**src/rtl/dzcpu_pkg.sv**
```systemverilog
// Shared flow-control codes, sequencer state encoding and default widths for the dzcpu
// micro-sequencer.
package dzcpu_pkg;

    localparam int unsigned UaddrWDefault = 8;

    localparam logic [3:0] FlowOp          = 4'd0;
    localparam logic [3:0] FlowInc         = 4'd1;
    localparam logic [3:0] FlowEof         = 4'd2;
    localparam logic [3:0] FlowIncEof      = 4'd3;
    localparam logic [3:0] FlowIncEofZ     = 4'd4;
    localparam logic [3:0] FlowIncEofNz    = 4'd5;
    localparam logic [3:0] FlowEofFu       = 4'd6;
    localparam logic [3:0] FlowIncEofFu    = 4'd7;
    localparam logic [3:0] FlowUpdateFlags = 4'd8;
    localparam logic [3:0] FlowNop         = 4'd9;

    typedef enum logic [2:0] {
        StIdle,
        StFetch,
        StDecode,
        StCbDec,
        StExec
    } useq_state_e;

endpackage

```
**src/rtl/dzcpu_useq_next.sv**
```systemverilog
// Pure decode of a micro-op's flow field into strobes, end-of-instruction and the
// sequential next micro-address.
module dzcpu_useq_next
    import dzcpu_pkg::*;
#(
    parameter int unsigned UADDR_W = UaddrWDefault
) (
    input  logic [3:0]         uflow_i,
    input  logic               zflag_i,
    input  logic               ujcb_i,
    input  logic [UADDR_W-1:0] uaddr_i,
    output logic [UADDR_W-1:0] uaddr_next_o,
    output logic               uaddr_wrap_o,
    output logic               pc_inc_o,
    output logic               flags_update_o,
    output logic               end_o
);

    logic end_raw;

    always_comb begin
        pc_inc_o       = 1'b0;
        flags_update_o = 1'b0;
        end_raw        = 1'b0;
        case (uflow_i)
            FlowInc: begin
                pc_inc_o = 1'b1;
            end
            FlowEof: begin
                end_raw = 1'b1;
            end
            FlowIncEof: begin
                pc_inc_o = 1'b1;
                end_raw  = 1'b1;
            end
            FlowIncEofZ: begin
                pc_inc_o = 1'b1;
                end_raw  = zflag_i;
            end
            FlowIncEofNz: begin
                pc_inc_o = 1'b1;
                end_raw  = ~zflag_i;
            end
            FlowEofFu: begin
                flags_update_o = 1'b1;
                end_raw        = 1'b1;
            end
            FlowIncEofFu: begin
                pc_inc_o       = 1'b1;
                flags_update_o = 1'b1;
                end_raw        = 1'b1;
            end
            FlowUpdateFlags: begin
                flags_update_o = 1'b1;
            end
            default: ;
        endcase
        // A jcb micro-op always hops to the CB page, so its end code is dropped.
        end_o = end_raw & ~ujcb_i;
    end

    assign uaddr_next_o = uaddr_i + UADDR_W'(1);
    assign uaddr_wrap_o = &uaddr_i;

endmodule

```
**src/rtl/dzcpu_useq.sv**
```systemverilog
// dzcpu micro-sequencer: latches opcodes, walks their micro-op flows through the ROM,
// emits PC/flag strobes and counts retired instructions.
module dzcpu_useq
    import dzcpu_pkg::*;
#(
    parameter int unsigned UADDR_W = UaddrWDefault,
    parameter int unsigned CNT_W   = 16
) (
    input  logic               iClock,
    input  logic               iReset,
    input  logic [7:0]         iMdata,
    input  logic               iMdataValid,
    input  logic               iStall,
    input  logic [UADDR_W-1:0] iFlowIdx,
    input  logic [UADDR_W-1:0] iCbFlowIdx,
    input  logic [3:0]         iUflow,
    input  logic               iUjcb,
    input  logic               iZflag,
    output logic [7:0]         oMop,
    output logic               oCbSel,
    output logic [UADDR_W-1:0] oUaddr,
    output logic               oFetchReq,
    output logic               oPcInc,
    output logic               oFlagsUpdate,
    output logic               oInstrDone,
    output logic [CNT_W-1:0]   oInstrCnt,
    output logic               oUerr
);

    useq_state_e        state_q, state_d;
    logic [7:0]         mop_q, mop_d;
    logic               cb_sel_q, cb_sel_d;
    logic [UADDR_W-1:0] uaddr_q, uaddr_d;
    logic               done_q, done_d;
    logic [CNT_W-1:0]   cnt_q, cnt_d;
    logic               uerr_q, uerr_d;

    logic [UADDR_W-1:0] uaddr_inc;
    logic               uaddr_wrap;
    logic               dec_pc_inc;
    logic               dec_flags_update;
    logic               dec_end;
    logic               exec_fire;

    dzcpu_useq_next #(
        .UADDR_W(UADDR_W)
    ) u_next (
        .uflow_i       (iUflow),
        .zflag_i       (iZflag),
        .ujcb_i        (iUjcb),
        .uaddr_i       (uaddr_q),
        .uaddr_next_o  (uaddr_inc),
        .uaddr_wrap_o  (uaddr_wrap),
        .pc_inc_o      (dec_pc_inc),
        .flags_update_o(dec_flags_update),
        .end_o         (dec_end)
    );

    // A jcb micro-op holds (no strobes) until the CB operand byte arrives.
    assign exec_fire = (state_q == StExec) && !iStall && !iReset && (!iUjcb || iMdataValid);

    assign oFetchReq    = (state_q == StFetch);
    assign oPcInc       = exec_fire & dec_pc_inc;
    assign oFlagsUpdate = exec_fire & dec_flags_update;

    always_comb begin
        state_d  = state_q;
        mop_d    = mop_q;
        cb_sel_d = cb_sel_q;
        uaddr_d  = uaddr_q;
        cnt_d    = cnt_q;
        uerr_d   = uerr_q;
        done_d   = 1'b0;
        if (!iStall) begin
            case (state_q)
                StIdle: begin
                    state_d = StFetch;
                end
                StFetch: begin
                    if (iMdataValid) begin
                        mop_d    = iMdata;
                        cb_sel_d = 1'b0;
                        state_d  = StDecode;
                    end
                end
                StDecode: begin
                    uaddr_d = iFlowIdx;
                    state_d = StExec;
                end
                StCbDec: begin
                    uaddr_d = iCbFlowIdx;
                    state_d = StExec;
                end
                StExec: begin
                    if (iUjcb) begin
                        if (iMdataValid) begin
                            mop_d    = iMdata;
                            cb_sel_d = 1'b1;
                            state_d  = StCbDec;
                        end
                    end else if (dec_end) begin
                        done_d  = 1'b1;
                        cnt_d   = cnt_q + CNT_W'(1);
                        state_d = StFetch;
                    end else begin
                        uaddr_d = uaddr_inc;
                        if (uaddr_wrap) begin
                            uerr_d = 1'b1;
                        end
                    end
                end
                default: begin
                    state_d = StIdle;
                end
            endcase
        end
    end

    always_ff @(posedge iClock) begin
        if (iReset) begin
            state_q  <= StIdle;
            mop_q    <= 8'h00;
            cb_sel_q <= 1'b0;
            uaddr_q  <= '0;
            done_q   <= 1'b0;
            cnt_q    <= '0;
            uerr_q   <= 1'b0;
        end else begin
            state_q  <= state_d;
            mop_q    <= mop_d;
            cb_sel_q <= cb_sel_d;
            uaddr_q  <= uaddr_d;
            done_q   <= done_d;
            cnt_q    <= cnt_d;
            uerr_q   <= uerr_d;
        end
    end

    assign oMop       = mop_q;
    assign oCbSel     = cb_sel_q;
    assign oUaddr     = uaddr_q;
    assign oInstrDone = done_q;
    assign oInstrCnt  = cnt_q;
    assign oUerr      = uerr_q;

endmodule

```
**config.mk**
```make
export PLATFORM = asap7
export DESIGN_NAME = dzcpu_useq
export DESIGN_NICKNAME = d
export VERILOG_FILES = /design/src/rtl/dzcpu_pkg.sv /design/src/rtl/dzcpu_useq_next.sv /design/src/rtl/dzcpu_useq.sv
export SDC_FILE = /design/constraint.sdc
export NUM_CORES = 1
export LEC_CHECK = 0
export BUFFER_PORTS_ARGS = -buffer_cell BUFx2_ASAP7_75t_R
export CAP_MARGIN = 20
export CORE_MARGIN = 2.5
export CORE_UTILIZATION = 35
export CORNER = WC
export DETAILED_ROUTE_END_ITERATION = 10
export PLACE_DENSITY_LB_ADDON = 0.3
export SETUP_SLACK_MARGIN = 30.0
export SYNTH_ARGS = -nofsm -noshare
export SYNTH_HDL_FRONTEND = slang
export SYNTH_SLANG_ARGS = --single-unit
```
**constraint.sdc**
```tcl
# times in ps, capacitances in fF
create_clock -name iClock -period 525 [get_ports iClock]
set_input_delay 78.75 -clock iClock [delete_from_list [all_inputs] [get_ports iClock]]
set_output_delay 78.75 -clock iClock [all_outputs]
set_load 0.5 [all_outputs]
```
==> flow_metrics.env, run 1 <==
export IMPL_power_uw=124
export IMPL_ff2ff_setup_slack_ps=63
export IMPL_setup_worst_path_end_class="output port"
export IMPL_power_share_switching=0.270
export IMPL_fin_ws_ps=53.5
export IMPL_numCtsBuffers=5
export IMPL_ios=72
export IMPL_max_freq_mhz=2120
export IMPL_synth_top_area_frac=0.331
export IMPL_p_comb_frac=0.148
export IMPL_p_per_area_nw_per_um2=3130
export IMPL_wl_m4_um=116
export IMPL_grt_max_degree=20
export IMPL_r2r_cells=5
export IMPL_seqPwrFrac=0.567
export IMPL_yosysSeqAreaShare=0.331
export IMPL_drtPass1Iterations=3
export IMPL_hpwl_um=658
export IMPL_overflow=0
export IMPL_wl_per_cell_um=1.97
export IMPL_vias_per_cell=6.33
export IMPL_max_vdd_ir_drop_mv=0.877
export IMPL_endpoint="oPcInc"
export IMPL_hold_ws_ps=35.2
export IMPL_ctsHtreeMaxLevel=2
export IMPL_setup_violations=0
export IMPL_io_buffer_count=71
export IMPL_avgSynthCellArea_um2=0.120
export IMPL_syn2layout_area_growth_pct=18.2
export IMPL_drive_gt1_frac=0.441
export IMPL_synthCells=280
export IMPL_dpl_cell_area_um2=38.6
export IMPL_maxCapViolCount=0
export IMPL_relSlewSlack=0.552
export IMPL_wl_m3_um=332
export IMPL_rsz0062_at_grt="no"
export IMPL_p_int_uw=89.8
export IMPL_fin_area_um2=39.6
export IMPL_synthesis_nets=314
export IMPL_via_count=2595
export IMPL_grt_pass1_vias=2420
export IMPL_layout_cells_non_filler=410
export IMPL_clock_path_buffers=2
export IMPL_synth_warnings=1
export IMPL_die_width_um=14.8
export IMPL_initial_utilization=0.365
export IMPL_detail_route_antenna_nets=0
export IMPL_leakage_nw=531
export IMPL_worstPathArrival_ps=393
export IMPL_critPathLaunchType="flip-flop"
export IMPL_tritoncts="done"
export IMPL_drcViolationCount=0
export IMPL_synth_top_cells_by_area="DFFHQNx1 33%, INVx1 6.1%, OA211x2 5.9%"
export IMPL_initialDrtViolationCount=83
export IMPL_status="completed"
export IMPL_syn_cell_area_um2=33.5
export IMPL_slowest_stage="DFFHQNx1"
export IMPL_fin_crit_sh=0.898
export IMPL_post_route_util=0.431
export IMPL_insertion_delay_ps=81
export IMPL_synthDistinctLibCells=30
export IMPL_dieArea_um2=219
export IMPL_ys_ff_latch=38
export IMPL_hold_path_class="input pin to flip-flop"
export IMPL_coreArea_um2=91.9
export IMPL_critPathRequiredTime_ps=446
export IMPL_timing_rr_end="oInstrCnt[13]"
export IMPL_nets=373
export IMPL_grt_total_usage=0.0444
export IMPL_skew_ps=9.57
export IMPL_finalHoldViolations=0
export IMPL_crit_chain="NAND2x2, OR5x2, OR3x1, INVx1, BUFx2"
export IMPL_root_buffer="BUFx2"
export IMPL_clk_pin_slew_ps=62
export IMPL_dpl_cell_count=397
export IMPL_highest_layer="M5"
export IMPL_fin_tns_setup_ps=0
export IMPL_power_switching_uw=33.5
export IMPL_worst_slew_pin_slew_ps=143
export IMPL_antenna_cells=0
export IMPL_die_h_um=14.8
export IMPL_critPathMaxFanout=5
export IMPL_clock_sinks=38
export IMPL_fin_crit_ps=471
export IMPL_grt_pass1_wl_um=1230
export IMPL_synth_area_leader_cell="DFFHQNx1"
export IMPL_worstSetupPathType="flip-flop to output port"
export IMPL_slew_viol_final=0
export IMPL_wl_m2_um=315
export IMPL_gp_congestion=0.546
export IMPL_place_ws_ps=63.1
export IMPL_rows=35
export IMPL_cpPeakStageDelay_ps=103
export IMPL_r2r_start="oInstrCnt[1]"
export IMPL_drt_total_wl_um=808
export IMPL_crit_path_start="state_q[0]"
export IMPL_pwr_share_clk=0.285
[worst max-delay path, delay by kind of cell, from the launching register on]
family	cells	cell delay [ps]
flops	1	103
buf+inv	2	40
simple gates	3	167
[cell families after synthesis]
kind of cell	Yosys count	synth area share
simple gates	94	0.267
buf+inv	78	0.140
compound gates	63	0.229
flops	38	0.331
xor+xnor	7	0.0335
[routing by layer]
layer,track usage,vias up
M3,0.0770,140
M6,0,0
M2,0.0934,1352
M7,0,-
M5,0.0157,0
M1,-,1067
M4,0.0331,36
[power by group through the flow]
stage	Clock, mW	Sequential [mW]	Combinational [mW]
4_1_cts	0.0360	0.0702	0.0182
3_3_place_gp	0	0.0731	0.0180
6_report	0.0353	0.0702	0.0183
5_1_grt	0.0383	0.0703	0.0195
2_1_floorplan	0	0.0732	0.0123
3_5_place_dp	0	0.0731	0.0181
[worst min-delay path by stage]
stage / from / end / slack, ps / depth (start not counted)
6_report: iMdata[7] / oMop[7] / 35 / 2
5_1_grt: iMdata[3] / oMop[3] / 25 / 2
4_1_cts: iMdata[4] / oMop[4] / 32 / 2
3_5_place_dp: oUerr / oUerr / 98 / 2
3_3_place_gp: oUerr / oUerr / 98 / 2
2_1_floorplan: iReset / oInstrCnt[13] / 91 / 2
[area by class of cell]
type,instances,area [µm²]
Fill cell,513,52.3
Multi-Input combinational cell,164,17.7
Sequential cell,38,11.1
Timing Repair Buffer,83,6.05
Inverter,47,2.06
Tap cell,70,2.04
Clock buffer,6,0.481
Clock inverter,2,0.146
[layout by cell type (no fill, tap or decap)]
cell / n
BUFx2: 88
INVx1: 47
DFFHQNx1: 37
OA211x2: 17
OR3x1: 16
NAND2x1: 16
OR4x1: 13
AND2x2: 12
AND3x1: 11
AOI21x1: 10
NOR2x1: 10
OAI21x1: 9
AO21x1: 7
OR2x2: 7
AO221x1: 6
XNOR2x2: 5
AO32x1: 4
OR5x1: 3
OA222x2: 3
OA22x2: 3
XOR2x2: 2
OR4x2: 2
OA21x2: 2
AO222x2: 2
INVx3: 2
NAND2x2: 1
OR5x2: 1
NOR3x1: 1
NAND3x2: 1
BUFx4f: 1
DFFHQNx2: 1
[Yosys cell counts]
cell / count
OR4x2: 2
OR4x1: 13
AO221x1: 6
NAND2x1: 16
XOR2x2: 2
OAI21x1: 9
OA211x2: 17
BUFx2: 25
NAND3x2: 1
AOI21x1: 10
BUFx6f: 5
NOR2x1: 10
OA222x2: 3
NAND2x2: 1
NOR3x1: 1
AND3x1: 11
OA21x2: 2
OR5x2: 1
OA22x2: 3
OR3x1: 16
DFFHQNx1: 38
AO222x2: 2
INVx1: 47
AND2x2: 12
XNOR2x2: 5
OR5x1: 3
BUFx3: 1
AO21x1: 7
AO32x1: 4
OR2x2: 7
[state kept, by name (all words and copies together), names as in the netlist]
signal and cells:
state_q 3, oUaddr 8, oMop 8, oInstrDone 1, oCbSel 1, oUerr 1, oInstrCnt 16
[repair_timing]
action | in CTS | in global routing
setup buffers | 0 | 5
hold buffers | 0 | 0
gates resized for setup | 0 | 1
setup endpoints to repair | 0 | 1
Note: power is estimated with default switching activity, not from simulation.
==> run 2, diff against run 1 <==
CORE_MARGIN = 2   (was 2.5)
SYNTH_HIERARCHICAL = 1   (was unset)
SYNTH_MINIMUM_KEEP_SIZE = 0   (was unset)
==> flow_metrics.env, run 2 <==
export IMPL_status="completed"
export IMPL_ys_flop_type="DFFHQNx1"
export IMPL_drt_total_wl_um=693
export IMPL_grt_max_degree=36
export IMPL_power_uw=122
export IMPL_dpl_cell_count=385
export IMPL_die_h_um=13.6
export IMPL_async_flop_share=0
export IMPL_drtPass1Iterations=3
export IMPL_overflow=0
export IMPL_insertion_delay_ps=81
export IMPL_grt_pass1_vias=2301
export IMPL_p_per_area_nw_per_um2=3180
export IMPL_clock_sinks=38
export IMPL_drive_gt1_frac=0.454
export IMPL_slowest_stage="OR5x2"
export IMPL_synth_warnings=33
export IMPL_critPathLaunchType="flip-flop"
export IMPL_setup_worst_path_end_class="flip-flop"
export IMPL_hold_ws_ps=15.0
export IMPL_critPathMaxFanout=10
export IMPL_clk_pin_slew_ps=60
export IMPL_tritoncts="done"
export IMPL_hpwl_um=540
export IMPL_initialDrtViolationCount=39
export IMPL_crit_chain="BUFx2, NAND2x1, OR5x2, BUFx2, OR3x1, NAND2x1, AND3x2"
export IMPL_fin_area_um2=38.4
export IMPL_layout_common_cells="85 x BUFx2, 44 x INVx1, 38 x DFFHQNx1"
export IMPL_critPathRequiredTime_ps=582
export IMPL_syn2layout_area_growth_pct=19.1
export IMPL_crit_buf_inv=2
export IMPL_layout_cells_non_filler=396
export IMPL_syn_cell_area_um2=32.3
export IMPL_worstSetupPathType="flip-flop to flip-flop"
export IMPL_antenna_cells=0
export IMPL_largest_register_ffs=16
export IMPL_synthCells=266
export IMPL_vias_per_cell=5.93
export IMPL_leakage_nw=539
export IMPL_synthDistinctLibCells=32
export IMPL_skew_ps=9.40
export IMPL_wl_per_cell_um=1.75
export IMPL_layout_commonest_cell="BUFx2"
export IMPL_detail_route_antenna_nets=0
export IMPL_rows=34
export IMPL_hold_buffers=0
export IMPL_via_count=2347
export IMPL_rsz0062_at_grt="no"
export IMPL_yosysMostFrequentCell="INVx1"
export IMPL_dpl_cell_area_um2=37.5
export IMPL_ctsHtreeMaxLevel=2
export IMPL_relSlewSlack=0.438
export IMPL_nets=361
export IMPL_root_buffer="BUFx2"
export IMPL_synth_top_cells_by_area="DFFHQNx1 34%, NAND2x1 7.9%, INVx1 6.2%"
export IMPL_fin_crit_ps=469
export IMPL_fin_crit_sh=0.893
export IMPL_avgSynthCellArea_um2=0.121
export IMPL_post_route_util=0.440
export IMPL_cpPeakStageDelay_ps=111
export IMPL_max_freq_mhz=2130
export IMPL_finalHoldViolations=0
export IMPL_grt_pass1_wl_um=1120
export IMPL_place_ws_ps=-12.6
export IMPL_fin_ws_ps=56.0
export IMPL_max_vdd_ir_drop_mv=0.821
export IMPL_clock_path_buffers=2
export IMPL_synth_area_leader_cell="DFFHQNx1"
export IMPL_slew_viol_final=0
export IMPL_hold_path_class="input pin to flip-flop"
export IMPL_dieArea_um2=185
export IMPL_gp_congestion=0.550
export IMPL_io_buffer_count=71
export IMPL_numCtsBuffers=5
export IMPL_cp_top_family="simple AND/OR/NAND/NOR gates"
export IMPL_worst_slew_pin_slew_ps=180
export IMPL_yosysSeqAreaShare=0.344
export IMPL_coreArea_um2=87.2
export IMPL_die_width_um=13.6
export IMPL_fin_tns_setup_ps=0
export IMPL_drcViolationCount=0
export IMPL_maxCapViolCount=0
export IMPL_worstPathArrival_ps=526
export IMPL_ios=72
export IMPL_synthesis_nets=300
export IMPL_synth_commonest_cells="46 x INVx1, 38 x DFFHQNx1, 29 x NAND2x1"
export IMPL_grt_total_usage=0.0466
export IMPL_ys_ff_latch=38
export IMPL_synth_top_area_frac=0.344
export IMPL_initial_utilization=0.370
export IMPL_setup_violations=0
## run 2: final timing paths
check | slack (ps) | depth (start not counted) | start | end
min | 15 | 2 | iReset | oInstrDone
max reg2reg | 56 | 7 | state_q[1] | oInstrCnt[2]
max | 56 | 7 | state_q[1] | oInstrCnt[2]
min reg2reg | 104 | 2 | oUerr | oUerr
## run 2: cell families after synthesis
group / after synthesis / synth area share
XOR/XNOR: 15 / 0.0787
flip-flops: 38 / 0.344
buffers and inverters: 72 / 0.136
AND/OR/NAND/NOR: 97 / 0.291
AO/OA/AOI/OAI: 44 / 0.151
## run 2: final cells by class
cell class                      instances  area [µm²]
Clock buffer                            6       0.481
Clock inverter                          2       0.146
Fill cell                             483        48.8
Inverter                               46        2.04
Multi-Input combinational cell        156        16.8
Sequential cell                        38        11.1
Tap cell                               68        1.98
Timing Repair Buffer                   80        5.83
## run 2: worst register-to-register path, stage by stage (launching register included)
cell      delay, ps
DFFHQNx1        101
BUFx2            49
NAND2x1          20
OR5x2           111
BUFx2            50
OR3x1            53
NAND2x1          19
AND3x2           43
## run 2: timing repair
| item | in CTS | in global routing |
|---|---|---|
| gates resized for setup | 1 | 1 |
| cloned | 0 | 0 |
| endpoints found under the setup margin | 2 | 2 |
| setup buffers | 3 | 0 |
## run 2: layer usage
layer | GRT usage | wire length [µm] | up-vias
M7 | 0 | 0 | -
M6 | 0 | 0 | 0
M5 | 0.0207 | 49 | 2
M4 | 0.0285 | 78 | 43
M3 | 0.0844 | 292 | 125
M2 | 0.0963 | 272 | 1200
M1 | - | - | 977
## run 2: power by group
part | switching (mW) | internal [mW]
Sequential | 0.000939 | 0.0691
Clock | 0.0232 | 0.0117
Combinational | 0.00781 | 0.00874
Total | 0.0320 | 0.0895
